<file path="src/rtl/pipeline_scoreboard_pkg.sv">
// Shared pipeline definitions: forwarding-select encodings and the in-flight slot record.
package pipeline_scoreboard_pkg;

   localparam int unsigned REG_AW_MAX = 8;

   // Operand source select: 0 = register file, k+1 = in-flight slot k
   localparam int unsigned FWD_RF    = 0;
   localparam int unsigned FWD_SLOT0 = 1;

   typedef struct packed {
      logic                  valid;
      logic                  is_load;
      logic [REG_AW_MAX-1:0] rd;
   } slot_t;

   function automatic logic slot_writes(input slot_t s);
      return s.valid && (s.rd != '0);
   endfunction

endpackage

</file>
<file path="src/rtl/pipeline_scoreboard_if.sv">
// Issue-stage request and hazard/forwarding response bundle for the scoreboard.
interface pipeline_scoreboard_if #(
   parameter int unsigned REG_AW = 5,
   parameter int unsigned DEPTH  = 3,
   parameter int unsigned CNT_W  = 16
);
   localparam int unsigned FW_W = $clog2(DEPTH + 1);

   logic              issue_valid_i;
   logic [REG_AW-1:0] issue_rs_i;
   logic [REG_AW-1:0] issue_rt_i;
   logic              issue_rs_used_i;
   logic              issue_rt_used_i;
   logic [REG_AW-1:0] issue_rd_i;
   logic              issue_regwrite_i;
   logic              issue_is_load_i;
   logic              flush_i;

   logic              stall_o;
   logic              issue_fire_o;
   logic [FW_W-1:0]   fwd_a_o;
   logic [FW_W-1:0]   fwd_b_o;
   logic [FW_W-1:0]   inflight_o;
   logic [CNT_W-1:0]  stall_cnt_o;

   modport master (
      output issue_valid_i, issue_rs_i, issue_rt_i, issue_rs_used_i, issue_rt_used_i,
             issue_rd_i, issue_regwrite_i, issue_is_load_i, flush_i,
      input  stall_o, issue_fire_o, fwd_a_o, fwd_b_o, inflight_o, stall_cnt_o
   );

   modport slave (
      input  issue_valid_i, issue_rs_i, issue_rt_i, issue_rs_used_i, issue_rt_used_i,
             issue_rd_i, issue_regwrite_i, issue_is_load_i, flush_i,
      output stall_o, issue_fire_o, fwd_a_o, fwd_b_o, inflight_o, stall_cnt_o
   );
endinterface

</file>
<file path="src/rtl/pipeline_scoreboard_match.sv">
// Priority match of one source register against the in-flight slots; youngest producer wins.
module pipeline_scoreboard_match
   import pipeline_scoreboard_pkg::*;
#(
   parameter int unsigned REG_AW = 5,
   parameter int unsigned DEPTH  = 3,
   parameter int unsigned FW_W   = 2
) (
   input  logic [REG_AW-1:0]  src,
   input  logic               src_used,
   input  slot_t [DEPTH-1:0]  slots,
   output logic               hit,
   output logic [FW_W-1:0]    index,
   output logic               is_load
);

   always_comb begin
      int unsigned k;
      hit     = 1'b0;
      index   = '0;
      is_load = 1'b0;
      k       = 0;
      // Scan oldest to youngest so the lowest matching slot is the last to write
      for (int unsigned j = 0; j < DEPTH; j++) begin
         k = DEPTH - 1 - j;
         if (src_used && (src != '0) && slot_writes(slots[k]) &&
             (slots[k].rd == REG_AW_MAX'(src))) begin
            hit     = 1'b1;
            index   = FW_W'(k);
            is_load = slots[k].is_load;
         end
      end
   end

endmodule

</file>
<file path="src/rtl/pipeline_scoreboard.sv">
// In-order issue scoreboard: tracks in-flight writers, selects forwarding sources, stalls on load-use.
module pipeline_scoreboard
   import pipeline_scoreboard_pkg::*;
#(
   parameter int unsigned REG_AW     = 5,
   parameter int unsigned DEPTH      = 3,
   parameter int unsigned LOAD_READY = 1,
   parameter int unsigned CNT_W      = 16
) (
   input  logic                 clk_i,
   input  logic                 rst_i,
   pipeline_scoreboard_if.slave bus
);

   localparam int unsigned FW_W = $clog2(DEPTH + 1);

   slot_t [DEPTH-1:0] slots;
   slot_t             issue_slot;
   logic [CNT_W-1:0]  stall_cnt;
   logic [FW_W-1:0]   inflight;

   logic              hit_a, hit_b, load_a, load_b;
   logic [FW_W-1:0]   idx_a, idx_b;
   logic              hazard, stall, fire;
   logic [FW_W-1:0]   fwd_a, fwd_b;

   pipeline_scoreboard_match #(
      .REG_AW (REG_AW),
      .DEPTH  (DEPTH),
      .FW_W   (FW_W)
   ) u_match_rs (
      .src      (bus.issue_rs_i),
      .src_used (bus.issue_rs_used_i),
      .slots    (slots),
      .hit      (hit_a),
      .index    (idx_a),
      .is_load  (load_a)
   );

   pipeline_scoreboard_match #(
      .REG_AW (REG_AW),
      .DEPTH  (DEPTH),
      .FW_W   (FW_W)
   ) u_match_rt (
      .src      (bus.issue_rt_i),
      .src_used (bus.issue_rt_used_i),
      .slots    (slots),
      .hit      (hit_b),
      .index    (idx_b),
      .is_load  (load_b)
   );

   always_comb begin
      hazard = (hit_a && load_a && (32'(idx_a) < LOAD_READY)) ||
               (hit_b && load_b && (32'(idx_b) < LOAD_READY));
      stall  = bus.issue_valid_i & hazard & ~bus.flush_i;
      fire   = bus.issue_valid_i & ~stall & ~bus.flush_i;
      fwd_a  = FW_W'(FWD_RF);
      fwd_b  = FW_W'(FWD_RF);
      if (bus.issue_valid_i && hit_a) fwd_a = idx_a + FW_W'(FWD_SLOT0);
      if (bus.issue_valid_i && hit_b) fwd_b = idx_b + FW_W'(FWD_SLOT0);
   end

   // Non-writing instructions still occupy a slot but carry rd=0 so they never match
   always_comb begin
      issue_slot         = '0;
      issue_slot.valid   = 1'b1;
      issue_slot.is_load = bus.issue_is_load_i;
      issue_slot.rd      = bus.issue_regwrite_i ? REG_AW_MAX'(bus.issue_rd_i) : '0;
   end

   always_comb begin
      inflight = '0;
      for (int unsigned i = 0; i < DEPTH; i++) begin
         inflight = inflight + FW_W'(slots[i].valid);
      end
   end

   always_ff @(posedge clk_i or posedge rst_i) begin
      if (rst_i) begin
         slots     <= '0;
         stall_cnt <= '0;
      end else begin
         for (int unsigned k = 1; k < DEPTH; k++) begin
            slots[k] <= slots[k-1];
         end
         slots[0] <= fire ? issue_slot : '0;
         if (stall && (stall_cnt != '1)) begin
            stall_cnt <= stall_cnt + 1'b1;
         end
      end
   end

   assign bus.stall_o      = stall;
   assign bus.issue_fire_o = fire;
   assign bus.fwd_a_o      = fwd_a;
   assign bus.fwd_b_o      = fwd_b;
   assign bus.inflight_o   = inflight;
   assign bus.stall_cnt_o  = stall_cnt;

endmodule

</file>
<file path="src/flat_wrapper.sv">
// flat-port wrapper written by rule: the top's interface ports become plain ports
module pipeline_scoreboard_flat import pipeline_scoreboard_pkg::*;
#(
   parameter int unsigned REG_AW     = 5,
   parameter int unsigned DEPTH      = 3,
   parameter int unsigned LOAD_READY = 1,
   parameter int unsigned CNT_W      = 16
)
  (clk_i, rst_i, bus_issue_valid_i, bus_issue_rs_i, bus_issue_rt_i, bus_issue_rs_used_i, bus_issue_rt_used_i, bus_issue_rd_i, bus_issue_regwrite_i, bus_issue_is_load_i, bus_flush_i, bus_stall_o, bus_issue_fire_o, bus_fwd_a_o, bus_fwd_b_o, bus_inflight_o, bus_stall_cnt_o);
  pipeline_scoreboard_if #(.REG_AW(REG_AW), .DEPTH(DEPTH), .CNT_W(CNT_W)) bus_i ();
  input  logic clk_i;
  input  logic rst_i;
  input wire logic [$bits(bus_i.issue_valid_i)-1:0] bus_issue_valid_i;
  input wire logic [$bits(bus_i.issue_rs_i)-1:0] bus_issue_rs_i;
  input wire logic [$bits(bus_i.issue_rt_i)-1:0] bus_issue_rt_i;
  input wire logic [$bits(bus_i.issue_rs_used_i)-1:0] bus_issue_rs_used_i;
  input wire logic [$bits(bus_i.issue_rt_used_i)-1:0] bus_issue_rt_used_i;
  input wire logic [$bits(bus_i.issue_rd_i)-1:0] bus_issue_rd_i;
  input wire logic [$bits(bus_i.issue_regwrite_i)-1:0] bus_issue_regwrite_i;
  input wire logic [$bits(bus_i.issue_is_load_i)-1:0] bus_issue_is_load_i;
  input wire logic [$bits(bus_i.flush_i)-1:0] bus_flush_i;
  output wire logic [$bits(bus_i.stall_o)-1:0] bus_stall_o;
  output wire logic [$bits(bus_i.issue_fire_o)-1:0] bus_issue_fire_o;
  output wire logic [$bits(bus_i.fwd_a_o)-1:0] bus_fwd_a_o;
  output wire logic [$bits(bus_i.fwd_b_o)-1:0] bus_fwd_b_o;
  output wire logic [$bits(bus_i.inflight_o)-1:0] bus_inflight_o;
  output wire logic [$bits(bus_i.stall_cnt_o)-1:0] bus_stall_cnt_o;
  assign bus_i.issue_valid_i = bus_issue_valid_i;
  assign bus_i.issue_rs_i = bus_issue_rs_i;
  assign bus_i.issue_rt_i = bus_issue_rt_i;
  assign bus_i.issue_rs_used_i = bus_issue_rs_used_i;
  assign bus_i.issue_rt_used_i = bus_issue_rt_used_i;
  assign bus_i.issue_rd_i = bus_issue_rd_i;
  assign bus_i.issue_regwrite_i = bus_issue_regwrite_i;
  assign bus_i.issue_is_load_i = bus_issue_is_load_i;
  assign bus_i.flush_i = bus_flush_i;
  assign bus_stall_o = bus_i.stall_o;
  assign bus_issue_fire_o = bus_i.issue_fire_o;
  assign bus_fwd_a_o = bus_i.fwd_a_o;
  assign bus_fwd_b_o = bus_i.fwd_b_o;
  assign bus_inflight_o = bus_i.inflight_o;
  assign bus_stall_cnt_o = bus_i.stall_cnt_o;
  pipeline_scoreboard #(.REG_AW(REG_AW), .DEPTH(DEPTH), .LOAD_READY(LOAD_READY), .CNT_W(CNT_W)) u_core (.clk_i(clk_i), .rst_i(rst_i), .bus(bus_i));
endmodule
</file>
<file path="config.mk">
export PLATFORM = ihp-sg13g2
export DESIGN_NAME = pipeline_scoreboard_flat
export DESIGN_NICKNAME = d
export VERILOG_FILES = /design/src/rtl/pipeline_scoreboard_pkg.sv /design/src/rtl/pipeline_scoreboard_if.sv /design/src/rtl/pipeline_scoreboard_match.sv /design/src/rtl/pipeline_scoreboard.sv /design/src/flat_wrapper.sv
export SDC_FILE = /design/constraint.sdc
export NUM_CORES = 1
export LEC_CHECK = 0
export BUFFER_PORTS_ARGS = -buffer_cell sg13g2_buf_2
export CAP_MARGIN = 10
export CORE_MARGIN = 18
export CORE_UTILIZATION = 58
export DETAILED_ROUTE_END_ITERATION = 6
export HOLD_SLACK_MARGIN = 0.08
export PLACE_DENSITY = 0.87
export SLEW_MARGIN = 20
export SYNTH_ARGS = -nofsm -noshare
export SYNTH_HDL_FRONTEND = slang
export SYNTH_SLANG_ARGS = --single-unit
</file>
<file path="constraint.sdc">
create_clock -name clk_i -period 1.88 [get_ports clk_i]
set_input_delay 0.094 -clock clk_i [delete_from_list [all_inputs] [get_ports clk_i]]
set_output_delay 0.094 -clock clk_i [all_outputs]
set_load 0.02 [all_outputs]
</file>
==> results of run 1 <==
-- power groups by stage --
stage	clock [mW]	combinational (mW)	sequential [mW]
floorplan	0	0.0522	1.02
global placement	0	0.0891	1.02
detailed placement	0	0.0920	1.02
CTS	0.357	0.0998	1.01
global route	0.389	0.110	1.01
finish	0.350	0.0995	1.01
-- state kept, by name, summed over array words and instances (netlist names) --
| signal | cells |
|---|---|
| u_core.bus.stall_cnt_o | 16 |
| u_core.slots | 19 |
-- critical path, stage by stage, from the launching register on --
cell and delay, ps:
sg13g2_dfrbpq_1 220, sg13g2_or4_1 220, sg13g2_o21ai_1 160, sg13g2_nor4_2 110, sg13g2_o21ai_1 170, sg13g2_buf_1 200
sg13g2_nor2_1 70, sg13g2_buf_2 100
-- cells by family after synthesis --
family,synth area share [%]
AOI/OAI and AO/OA,3.35
and+or+nand+nor,23.2
buffers and inverters,2.00
xor gates and xnor gates,19.9
DFF,51.1
muxes,0.540
-- Yosys cell counts (all sizes together) (2+ instances only) --
cell | number | share of area (%)
nand2b | 4 | 1.2
buf | 2 | 0.70
and2 | 9 | 2.4
nand2 | 11 | 2.4
nor2b | 2 | 0.54
a21oi | 5 | 1.4
nand3b | 2 | 0.76
xor2 | 18 | 7.8
inv | 8 | 1.3
or4 | 4 | 1.7
nand4 | 2 | 0.65
nand3 | 8 | 2.2
nor3 | 12 | 3.2
o21ai | 6 | 1.6
xnor2 | 28 | 12
nor4 | 10 | 4.2
dfrbpq | 35 | 51
nor2 | 11 | 2.4
-- metal layers --
layer	global-route usage [%]	routed length, µm
Metal5	0	0
Metal4	0.268	130
Metal3	11.1	2730
Metal2	19.4	3350
-- through the flow --
| step | instance area [µm²] | power [mW] |
|---|---|---|
| final | 4070 | 1.46 |
| after global placement | 3810 | 1.11 |
| after floorplan | 3360 | 1.07 |
| after global routing | 4070 | 1.51 |
| after CTS | 4070 | 1.47 |
| after detailed placement | 3810 | 1.12 |
-- area by class of cell --
type	instances	area (µm²)	share of cell area, %
Multi-Input combinational cell	138	1580	38.8
Clock buffer	9	131	3.21
Sequential cell	35	1710	42.2
Clock inverter	5	27.2	0.669
Timing Repair Buffer	60	573	14.1
Inverter	8	43.5	1.07
-- timing repair --
| item | in CTS | in global routing |
|---|---|---|
| endpoints found under the hold margin | 6 | 0 |
| resized for setup | 0 | 0 |
| endpoints found under the setup margin | 0 | 0 |
| hold buffers | 6 | 0 |
-- worst paths after layout --
| kind | endpoint | slack [ps] |
|---|---|---|
| worst min register to register | u_core.slots[10] | 250 |
| worst max register to register | u_core.bus.stall_cnt_o[8] | 370 |
| min in group asynchronous | u_core.bus.stall_cnt_o[0] | 200 |
| worst min-delay path | u_core.slots[9] | 130 |
| worst max-delay path | bus_stall_o | 310 |
| max in group asynchronous | u_core.slots[9] | 1210 |
==> results_tabular.tex, run 1 <==
\begin{tabular}{lr}
\hline
Metric & Value \\
\hline
\multicolumn{2}{l}{\textbf{STA}} \\
Slew HR & 85.9\% \\
\# setup viols final & 0 \\
Final Hold Violating Endpoints & 0 \\
Post-layout min period & 1570 ps \\
Worst slack on hold paths & 135 ps \\
Total Negative Setup Slacks & 0 ps \\
Pins over their fanout limit & 0 \\
Post-layout worst setup margin & 306 ps \\
Measured slew at the worst slew-check pin & 353 ps \\
Setup skew after layout & 2.86 ps \\
Max Freq & 0.635 GHz \\
Final slew viol count & 0 \\
Unrepaired setup endpoints after global routing & false \\
Share of the cycle needed by the critical path after routing & 83.7\% \\
\multicolumn{2}{l}{\textbf{Clock network}} \\
Clock root buffer master & sg13g2\_buf\_4 \\
CTS H-tree lvls & 3 \\
Number of buffers inserted to repair setup after CTS & 0 \\
Max Buffers Root-to-Sink & 2 \\
Clock buffers created by TritonCTS & 9 \\
Clock latency of the later-clocked register in the worst-skew pair & 220 ps \\
Clock Sink Count & 35 \\
Clock-pin slew on the worst setup and hold paths & 40 ps \\
CTS tree & done \\
\multicolumn{2}{l}{\textbf{Critical path}} \\
Worst setup path class & reg -> out \\
Crit path DAT & 1480 ps \\
Highest fanout seen on the critical path & 8 \\
Crit end category & output port \\
Element type at the critical path start & flip-flop \\
CP startpoint & u\_core.slots[2] \\
Startpoint of the worst-slack reg-to-reg timing path & u\_core.slots[2] \\
Worst endpoint required time & 1790 ps \\
Length in cells of the worst reg-to-reg path & 7 \\
\multicolumn{2}{l}{\textbf{Pwr}} \\
PwrDens & 360 nW/µm² \\
Relative contribution of combinational cells to total power & 6.8\% \\
Switching power total & 225 µW \\
Clk network pwr share & 23.9\% \\
Static Leak & 108 nW \\
Worst voltage drop across the vdd grid & 3.56 mV \\
Internal Pwr Total & 1.24 mW \\
Part of the total power dissipated in sequential elements & 69.3\% \\
Switching share of power & 15.4\% \\
\multicolumn{2}{l}{\textbf{Finish}} \\
Number of inserted filler cells in the final layout & 254 \\
Commonest cells after routing, fill and taps aside & sg13g2\_buf\_2 (46), sg13g2\_dfrbpq\_1 (35), sg13g2\_xnor2\_1 (28), sg13g2\_xor2\_1 (18), sg13g2\_inv\_1 (13) \\
Fraction of final layout cells with drive strength greater than 1 & 23.5\% \\
Growth of design area from synthesis to finish & 21.1\% \\
Final net count & 275 \\
Utilization after layout & 74.7\% \\
Final non-filler cell total & 255 \\
Number of inserted diodes & 0 \\
Most common cell after layout, fill and taps aside & sg13g2\_buf\_2 \\
\multicolumn{2}{l}{\textbf{Place}} \\
Count of buffers from port buffering & 46 \\
Hpwl dp & 5010 µm \\
Routability Congestion & 0.522 \\
Post-placement setup slack & 399 ps \\
Number of placed instances with taps included & 235 \\
\multicolumn{2}{l}{\textbf{Logic synthesis}} \\
Number of distinct library cells after synthesis & 27 \\
Count of yosys warnings during synthesis & 1 \\
Count of state elements after synthesis & 35 \\
Main flop type after synthesis & sg13g2\_dfrbpq\_1 \\
Synthesized Nets & 206 \\
Average footprint of a synthesized cell & 18.4 µm² \\
Gate count of the mapped netlist & 183 \\
Syn Std Cell Area & 3360 µm² \\
Post-synthesis sequential area ratio & 51.1\% \\
\multicolumn{2}{l}{\textbf{Floorplan}} \\
Tap cells & 0 \\
I/O pin cnt & 47 \\
Std cell rows & 19 \\
Starting density of the core & 61.7\% \\
Core region area & 5450 µm² \\
Die width & 112 µm \\
Die Footprint & 12600 µm² \\
Floorplan die height & 112 µm \\
\multicolumn{2}{l}{\textbf{Global route}} \\
Initial antenna violation count & 0 \\
Total global-route track usage & 7.43\% \\
Number of global-route vias before repair & 1600 \\
First-pass GRT wire length & 10100 µm \\
Maximum number of pins on one net before global-route repair & 9 \\
Overflow left after global routing & 0 \\
\multicolumn{2}{l}{\textbf{Drt}} \\
Via count & 1452 \\
Wirelength, routed & 6210 µm \\
Initial DRC Count & 74 \\
Routed WL per cell & 24.4 µm \\
1st-pass router iterations & 4 \\
Post-route DRC & 0 \\
DRT antenna net count & 0 \\
Via density per instance & 5.69 \\
\multicolumn{2}{l}{\textbf{Run status}} \\
Run status & finished, final reports clean \\
\multicolumn{2}{l}{\textbf{Min path}} \\
Critical hold path startpoint & bus\_flush\_i \\
Min-Delay Path Depth & 3 \\
Class of the most critical hold timing path & in -> reg \\
\multicolumn{2}{l}{\textbf{Flow run}} \\
Max Cap Violations & 0 \\
\hline
\end{tabular}
No activity file was read; power rests on OpenSTA's default activity.
==> run 2, diff against run 1 <==
--- a/config.mk
+++ b/config.mk
@@ -8,10 +8,10 @@
 export BUFFER_PORTS_ARGS = -buffer_cell sg13g2_buf_2
 export CAP_MARGIN = 10
 export CORE_MARGIN = 18
-export CORE_UTILIZATION = 58
+export CORE_UTILIZATION = 49
 export DETAILED_ROUTE_END_ITERATION = 6
 export HOLD_SLACK_MARGIN = 0.08
-export PLACE_DENSITY = 0.87
+export PLACE_DENSITY = 0.78
 export SLEW_MARGIN = 20
 export SYNTH_ARGS = -nofsm -noshare
 export SYNTH_HDL_FRONTEND = slang
==> constraint.sdc (replaced) <==
create_clock -name clk_i -period 1.25 [get_ports clk_i]
set_input_delay 0.0625 -clock clk_i [delete_from_list [all_inputs] [get_ports clk_i]]
set_output_delay 0.0625 -clock clk_i [all_outputs]
set_load 0.02 [all_outputs]
==> run 2 against run 1 <==
Effect of this change: the run now ends with setup timing unresolved; largest cell class is now multi-input gates; hold slack worse by 25 ps; cell count is 18% higher; total power increased by 53%; worst setup slack lost 490 ps; non-clock buffer count is 47 higher.
==> results_tabular.tex, run 2 (synthesized netlist as in run 1, its figures left out) <==
\begin{tabular}{lr}
\hline
Metric & Value \\
\hline
\multicolumn{2}{l}{\textbf{Critical path}} \\
Highest fanout seen on the critical path & 7 (-1) \\
CP bufs+invs & 3 (+1) \\
Critical Path Sink & u\_core.bus.stall\_cnt\_o[11] \\
Largest delay contributor family on the critical path & simple AND/OR/NAND/NOR gates \\
Length in cells of the worst reg-to-reg path & 9 (+2) \\
Cells traversed along the worst timing path & buf\_1 > xnor2\_1 > nand3\_1 > nor4\_2 > o21ai\_1 > buf\_4 > buf\_8 > nor4\_2 > xor2\_1 \\
Depth of the critical timing path with buffers and inverters included & 9 (+2) \\
Cell repeated most along the worst path & sg13g2\_nor4\_2 \\
Crit end category & flip-flop \\
Startpoint of the worst-slack reg-to-reg timing path & u\_core.slots[3] \\
Worst endpoint required time & 1330 ps (-460 ps) \\
Worst reg2reg path endpoint & u\_core.bus.stall\_cnt\_o[11] \\
Crit path DAT & 1520 ps (+40 ps) \\
Flop-to-flop setup slack & -190 ps (-560 ps) \\
Master of the slowest instance on the critical path & sg13g2\_dfrbpq\_2 \\
Worst setup path class & reg -> reg \\
Element type at the critical path start & flip-flop \\
CP max stage delay & 210 ps (about the same) \\
CP startpoint & u\_core.slots[3] \\
\multicolumn{2}{l}{\textbf{Drt}} \\
1st-pass router iterations & 4 (unchanged) \\
Routed WL per cell & 24.4 µm (+0.27\%) \\
Post-route DRC & 0 (unchanged) \\
Via density per instance & 5.62 (-1.3\%) \\
Wirelength, routed & 7380 µm (+19\%) \\
Initial DRC Count & 92 (+24\%) \\
Via count & 1697 (+17\%) \\
DRT antenna net count & 0 (unchanged) \\
\multicolumn{2}{l}{\textbf{Pwr}} \\
Total Power Consumption & 2.24 mW (+53\%) \\
PwrDens & 470 nW/µm² (+31\%) \\
Part of the total power dissipated in sequential elements & 68.0\% (-1.3 points) \\
Internal Pwr Total & 1.88 mW (+52\%) \\
Worst voltage drop across the vdd grid & 2.85 mV (-20\%) \\
Relative contribution of combinational cells to total power & 7.7\% (+0.9 points) \\
Clk network pwr share & 24.2\% (+0.3 points) \\
Static Leak & 146 nW (+35\%) \\
Switching power total & 363 µW (+61\%) \\
Switching share of power & 16.2\% (+0.82 points) \\
\multicolumn{2}{l}{\textbf{STA}} \\
Final slew viol count & 0 (unchanged) \\
Final Hold Violating Endpoints & 0 (unchanged) \\
Max Freq & 0.696 GHz \\
Slew HR & 90.8\% (+4.9 points) \\
Total Negative Setup Slacks & -3650 ps (-3650 ps) \\
Post-layout min period & 1440 ps \\
Setup skew after layout & 5.89 ps (+3.03 ps) \\
Post-layout worst setup margin & -188 ps (-494 ps) \\
\# setup viols final & 29 (+29) \\
Share of the cycle needed by the critical path after routing & 115\% \\
Worst slack on hold paths & 110 ps (-24.6 ps) \\
Unrepaired setup endpoints after global routing & true \\
Pins over their fanout limit & 0 (unchanged) \\
Measured slew at the worst slew-check pin & 232 ps (-122 ps) \\
\multicolumn{2}{l}{\textbf{Min path}} \\
Class of the most critical hold timing path & in -> reg \\
\multicolumn{2}{l}{\textbf{Place}} \\
Hpwl dp & 5060 µm (+1.0\%) \\
Count of buffers from port buffering & 46 (unchanged) \\
Routability Congestion & 0.490 (-6.2\%) \\
Number of placed instances with taps included & 262 (+11\%) \\
Post-placement setup slack & -126 ps (-525 ps) \\
\multicolumn{2}{l}{\textbf{Floorplan}} \\
Die width & 119 µm (+6.0\%) \\
Starting density of the core & 51.5\% (-10 points) \\
Core region area & 6520 µm² (+20\%) \\
I/O pin cnt & 47 (unchanged) \\
Std cell rows & 21 (+2) \\
Die Footprint & 14100 µm² (+12\%) \\
Floorplan die height & 119 µm (+6.0\%) \\
Tap cells & 0 (unchanged) \\
\multicolumn{2}{l}{\textbf{Finish}} \\
Largest register FFs & 19 (unchanged) \\
Most common cell after layout, fill and taps aside & sg13g2\_buf\_2 \\
Number of inserted diodes & 0 (unchanged) \\
Commonest cells after routing, fill and taps aside & sg13g2\_buf\_2 (50), sg13g2\_buf\_1 (39), sg13g2\_xnor2\_1 (28), sg13g2\_dfrbpq\_1 (27), sg13g2\_xor2\_1 (18) \\
Largest register by flop count & u\_core.slots \\
Final net count & 322 (+17\%) \\
Fraction of final layout cells with drive strength greater than 1 & 35.8\% (+12 points) \\
Final non-filler cell total & 302 (+18\%) \\
Growth of design area from synthesis to finish & 42.0\% \\
\multicolumn{2}{l}{\textbf{Clock network}} \\
Clock-pin slew on the worst setup and hold paths & 40 ps (about the same) \\
Clock Sink Count & 35 (unchanged) \\
CTS tree & done \\
Clock buffers created by TritonCTS & 9 (unchanged) \\
Clock root buffer master & sg13g2\_buf\_4 \\
Clock latency of the later-clocked register in the worst-skew pair & 220 ps (about the same) \\
Max Buffers Root-to-Sink & 2 (unchanged) \\
CTS H-tree lvls & 3 (unchanged) \\
\multicolumn{2}{l}{\textbf{Global route}} \\
Total global-route track usage & 7.33\% (-0.10 points) \\
Overflow left after global routing & 0 (unchanged) \\
Maximum number of pins on one net before global-route repair & 9 (unchanged) \\
First-pass GRT wire length & 11200 µm (+11\%) \\
Initial antenna violation count & 0 (unchanged) \\
Number of global-route vias before repair & 1734 (+8.4\%) \\
\multicolumn{2}{l}{\textbf{Flow run}} \\
Max Cap Violations & 0 (unchanged) \\
\multicolumn{2}{l}{\textbf{Run status}} \\
Run status & finished, violations left \\
Violations in the final reports & setup timing \\
\hline
\end{tabular}
run 2: changes by cell type in the layout (fill, tap and decap cells not counted), sizes merged:
cell and change:
buf +47
run 2: per-layer routing:
layer / vias to the layer above / GRT usage, % / wire (µm)
Metal5: - / 0 / 9
Metal2: 762 / 20.4 / 4150
Metal3: 42 / 10.3 / 2940
Metal4: 3 / 0 / 281
Metal1: 890 / - / -
run 2: cell type report:
type	instances	area (µm²)
Clock buffer	9	131
Clock inverter	5	27.2
Fill cell	274	1750
Inverter	8	43.5
Multi-Input combinational cell	138	1740
Sequential cell	35	1730
Timing Repair Buffer	107	1100
run 2: power by group through the flow:
stage	clock network (mW)	logic, mW	registers [mW]
floorplan	0	0.0785	1.54
global placement	0	0.149	1.54
detailed placement	0	0.152	1.54
CTS	0.549	0.170	1.52
global route	0.605	0.189	1.52
finish	0.543	0.173	1.52
run 2: how the worst min path moves through the flow:
stage | endpoint | slack [ps] | cells past startpoint | from
finish | u_core.slots[0] | 110 | 3 | bus_issue_regwrite_i
global route | u_core.slots[0] | 90 | 3 | bus_issue_regwrite_i
CTS | u_core.slots[0] | 100 | 3 | bus_issue_regwrite_i
detailed placement | u_core.slots[3] | 210 | 2 | bus_issue_rd_i[3]
global placement | u_core.slots[1] | 210 | 2 | bus_issue_rd_i[1]
floorplan | u_core.slots[0] | 150 | 1 | bus_issue_rd_i[0]
run 2: repair_timing:
item,4_1_cts,5_1_grt
gates resized for setup,36,18
hold buffers,6,0
setup buffers,14,9
endpoints found under the setup margin,28,29
endpoints found under the hold margin,6,0
pin swaps,24,16
run 2: per-stage QoR:
stage / util (%) / cell area, µm²
2_1_floorplan: - / 3360
4_1_cts: 71.2 / 4640
3_5_place_dp: 62.0 / 4040
5_1_grt: 73.2 / 4770
6_report: 73.2 / 4770
3_3_place_gp: 62.0 / 4040
run 2: worst register-to-register path, delay by kind of cell (launching register included):
kind	cells	stage delay, ps
AOI/OAI and AO/OA	1	120
xor gates and xnor gates	2	240
buffers and inverters	3	290
DFF	1	210
and+or+nand+nor	3	440
==> run 3, diff against run 2 <==
--- a/config.mk
+++ b/config.mk
@@ -5,7 +5,7 @@
 export SDC_FILE = /design/constraint.sdc
 export NUM_CORES = 1
 export LEC_CHECK = 0
-export BUFFER_PORTS_ARGS = -buffer_cell sg13g2_buf_2
+export BUFFER_PORTS_ARGS = -buffer_cell sg13g2_buf_4
 export CAP_MARGIN = 10
 export CORE_MARGIN = 18
 export CORE_UTILIZATION = 49
==> run 3 against run 2 <==
Effect of this change: the run still ends with setup timing unresolved; worst setup slack lost 55 ps; via count fell by 7.1%; cell count shrank 3.3%; cell area rose by 0.76%; flip-flop and latch count did not move; count of clock-buffer cells in the layout unchanged; combinational power grew 6%; clock skew fell by 2.7 ps; register-to-register slack lost 60 ps; sequential share of layout area decreased by 0.42 points; die area unchanged; core utilization grew 0.56 points; critical endpoint is now u_core.bus.stall_cnt_o[12].
==> results_tabular.tex, run 3 (synthesized netlist as in run 1, its figures left out) <==
\begin{tabular}{lr}
\hline
Metric & Value \\
\hline
\multicolumn{2}{l}{\textbf{Place}} \\
Placement Cell Area & 4280 µm² (+5.9\%) \\
Post-placement setup slack & -191 ps (-65.0 ps) \\
Routability Congestion & 0.492 (+0.31\%) \\
Hpwl dp & 5080 µm (+0.40\%) \\
Count of buffers from port buffering & 46 (unchanged) \\
\multicolumn{2}{l}{\textbf{Finish}} \\
Largest register FFs & 19 (unchanged) \\
Fraction of final layout cells with drive strength greater than 1 & 31.8\% (-3.9 points) \\
Growth of design area from synthesis to finish & 43.1\% \\
Utilization after layout & 73.8\% (+0.56 points) \\
Number of inserted filler cells in the final layout & 274 (unchanged) \\
Commonest cells after routing, fill and taps aside & sg13g2\_buf\_4 (54), sg13g2\_buf\_1 (32), sg13g2\_dfrbpq\_1 (31), sg13g2\_xnor2\_1 (28), sg13g2\_xor2\_1 (18) \\
Most common cell after layout, fill and taps aside & sg13g2\_buf\_4 \\
Final net count & 312 (-3.1\%) \\
Number of inserted diodes & 0 (unchanged) \\
Largest register by flop count & u\_core.slots \\
Post-route cell area & 4810 µm² (+0.76\%) \\
\multicolumn{2}{l}{\textbf{STA}} \\
Pins over their fanout limit & 0 (unchanged) \\
Post-layout worst setup margin & -243 ps (-55.2 ps) \\
Total Negative Setup Slacks & -3410 ps (+241 ps) \\
Post-layout min period & 1490 ps (+55.2 ps) \\
Unrepaired setup endpoints after global routing & true \\
Measured slew at the worst slew-check pin & 240 ps (+8.03 ps) \\
Setup skew after layout & 3.15 ps (-2.74 ps) \\
Final Hold Violating Endpoints & 0 (unchanged) \\
Slew HR & 90.4\% (-0.32 points) \\
Max Freq & 0.670 GHz (-3.7\%) \\
\# setup viols final & 28 (-3.4\%) \\
Final slew viol count & 0 (unchanged) \\
Worst slack on hold paths & 98.9 ps (-11.3 ps) \\
Share of the cycle needed by the critical path after routing & 119\% (+4.4 points) \\
\multicolumn{2}{l}{\textbf{Clock network}} \\
Clock buffers created by TritonCTS & 9 (unchanged) \\
Clock root buffer master & sg13g2\_buf\_4 \\
Clock Sink Count & 35 (unchanged) \\
CTS tree & done \\
Clock-pin slew on the worst setup and hold paths & 40 ps (about the same) \\
CTS H-tree lvls & 3 (unchanged) \\
Max Buffers Root-to-Sink & 2 (unchanged) \\
Clock latency of the later-clocked register in the worst-skew pair & 220 ps (about the same) \\
\multicolumn{2}{l}{\textbf{Global route}} \\
Number of global-route vias before repair & 1665 (-4.0\%) \\
Initial antenna violation count & 0 (unchanged) \\
Fraction of Metal4 tracks used by global routing & 0.237\% (+0.24 points) \\
First-pass GRT wire length & 10300 µm (-8.0\%) \\
Metal3 demand-to-capacity share in global routing & 9.92\% (-0.33 points) \\
Total global-route track usage & 6.73\% (-0.61 points) \\
Overflow left after global routing & 0 (unchanged) \\
Most heavily used metal layer in global routing & Metal2 \\
Global Route Metal2 Usage & 17.8\% (-2.6 points) \\
Maximum number of pins on one net before global-route repair & 9 (unchanged) \\
\multicolumn{2}{l}{\textbf{Drt}} \\
Post-route DRC & 0 (unchanged) \\
DRT antenna net count & 0 (unchanged) \\
Via count & 1577 (-7.1\%) \\
1st-pass router iterations & 4 (unchanged) \\
Initial DRC Count & 72 (-22\%) \\
Wirelength, routed & 6620 µm (-10\%) \\
Routed WL per cell & 22.7 µm (-7.1\%) \\
Via density per instance & 5.40 (-3.9\%) \\
\multicolumn{2}{l}{\textbf{Critical path}} \\
Element type at the critical path start & flip-flop \\
Worst endpoint required time & 1340 ps (about the same) \\
Crit end category & flip-flop \\
Worst setup path class & reg -> reg \\
Crit path DAT & 1590 ps (+70 ps) \\
Highest fanout seen on the critical path & 6 (-1) \\
\multicolumn{2}{l}{\textbf{Min path}} \\
Class of the most critical hold timing path & in -> reg \\
\multicolumn{2}{l}{\textbf{Pwr}} \\
Worst voltage drop across the vdd grid & 5.91 mV (+110\%) \\
Static Leak & 146 nW (+0.36\%) \\
PwrDens & 466 nW/µm² (-0.71\%) \\
\multicolumn{2}{l}{\textbf{Run status}} \\
Run status & finished, violations left \\
Violations in the final reports & setup timing \\
\multicolumn{2}{l}{\textbf{Floorplan}} \\
Tap cells & 0 (unchanged) \\
Die Footprint & 14100 µm² (unchanged) \\
I/O pin cnt & 47 (unchanged) \\
Core region area & 6520 µm² (unchanged) \\
Starting density of the core & 51.5\% (unchanged) \\
Floorplan die height & 119 µm (unchanged) \\
Std cell rows & 21 (unchanged) \\
Die width & 119 µm (unchanged) \\
\multicolumn{2}{l}{\textbf{Flow run}} \\
Max Cap Violations & 0 (unchanged) \\
\hline
\end{tabular}
## run 3: cell types whose count changed in the layout (fill, tap and decap cells not counted), sizes merged
cell	change
buf	-10
## run 3: final timing paths
| path | cells past startpoint | startpoint | slack, ps | to |
|---|---|---|---|---|
| max | 8 | u_core.slots[3] | -240 | u_core.bus.stall_cnt_o[12] |
| min | 3 | bus_issue_regwrite_i | 100 | u_core.slots[1] |
| max reg2reg | 8 | u_core.slots[3] | -240 | u_core.bus.stall_cnt_o[12] |
| min reg2reg | 0 | u_core.slots[2] | 230 | u_core.slots[12] |
| max in group asynchronous | 4 | rst_i | 670 | u_core.bus.stall_cnt_o[13] |
| min in group asynchronous | 2 | rst_i | 190 | u_core.slots[14] |
## run 3: final cells by class
cell class	instances	area, µm²	area share, %
clock inverters	5	27.2	0.566
clock buffers	9	131	2.72
inverters	8	43.5	0.906
flip-flops and latches	35	1720	35.8
multi-input cells	138	1670	34.8
repair buffers	97	1210	25.2
## run 3: per-stage QoR
stage	total power, mW	cells
after global routing	2.32	292
after CTS	2.25	288
after floorplan	1.61	183
after detailed placement	1.70	264
final	2.24	292
after global placement	1.70	264
## run 3: repair_timing
item	4_1_cts	5_1_grt
setup buffers	6	5
hold endpoints to repair	6	0
setup endpoints to repair	27	29
pin swaps	16	13
hold buffers	6	0
gates resized for setup	25	12
## run 3: critical path, cell delays in order (launching register included)
cell and delay, ps:
sg13g2_dfrbpq_2 210, sg13g2_xnor2_1 90, sg13g2_nand3_1 130, sg13g2_nor4_2 220
sg13g2_o21ai_1 140, sg13g2_buf_2 120, sg13g2_buf_8 80, sg13g2_nor4_1 220
sg13g2_xor2_1 160
## run 3: power by group
part | total [mW] | internal (mW) | switching, mW
Clock | 0.535 | 0.275 | 0.259
Combinational | 0.184 | 0.103 | 0.0811
Sequential | 1.52 | 1.51 | 0.0120
## run 3: layer usage
layer / part of all wire [%] / up-vias / routed length (µm)
Metal3: 42 / 26 / 2770
Metal4: 2.1 / 0 / 137
Metal5: 0 / - / 0
Metal1: - / 869 / -
Metal2: 56 / 682 / 3710
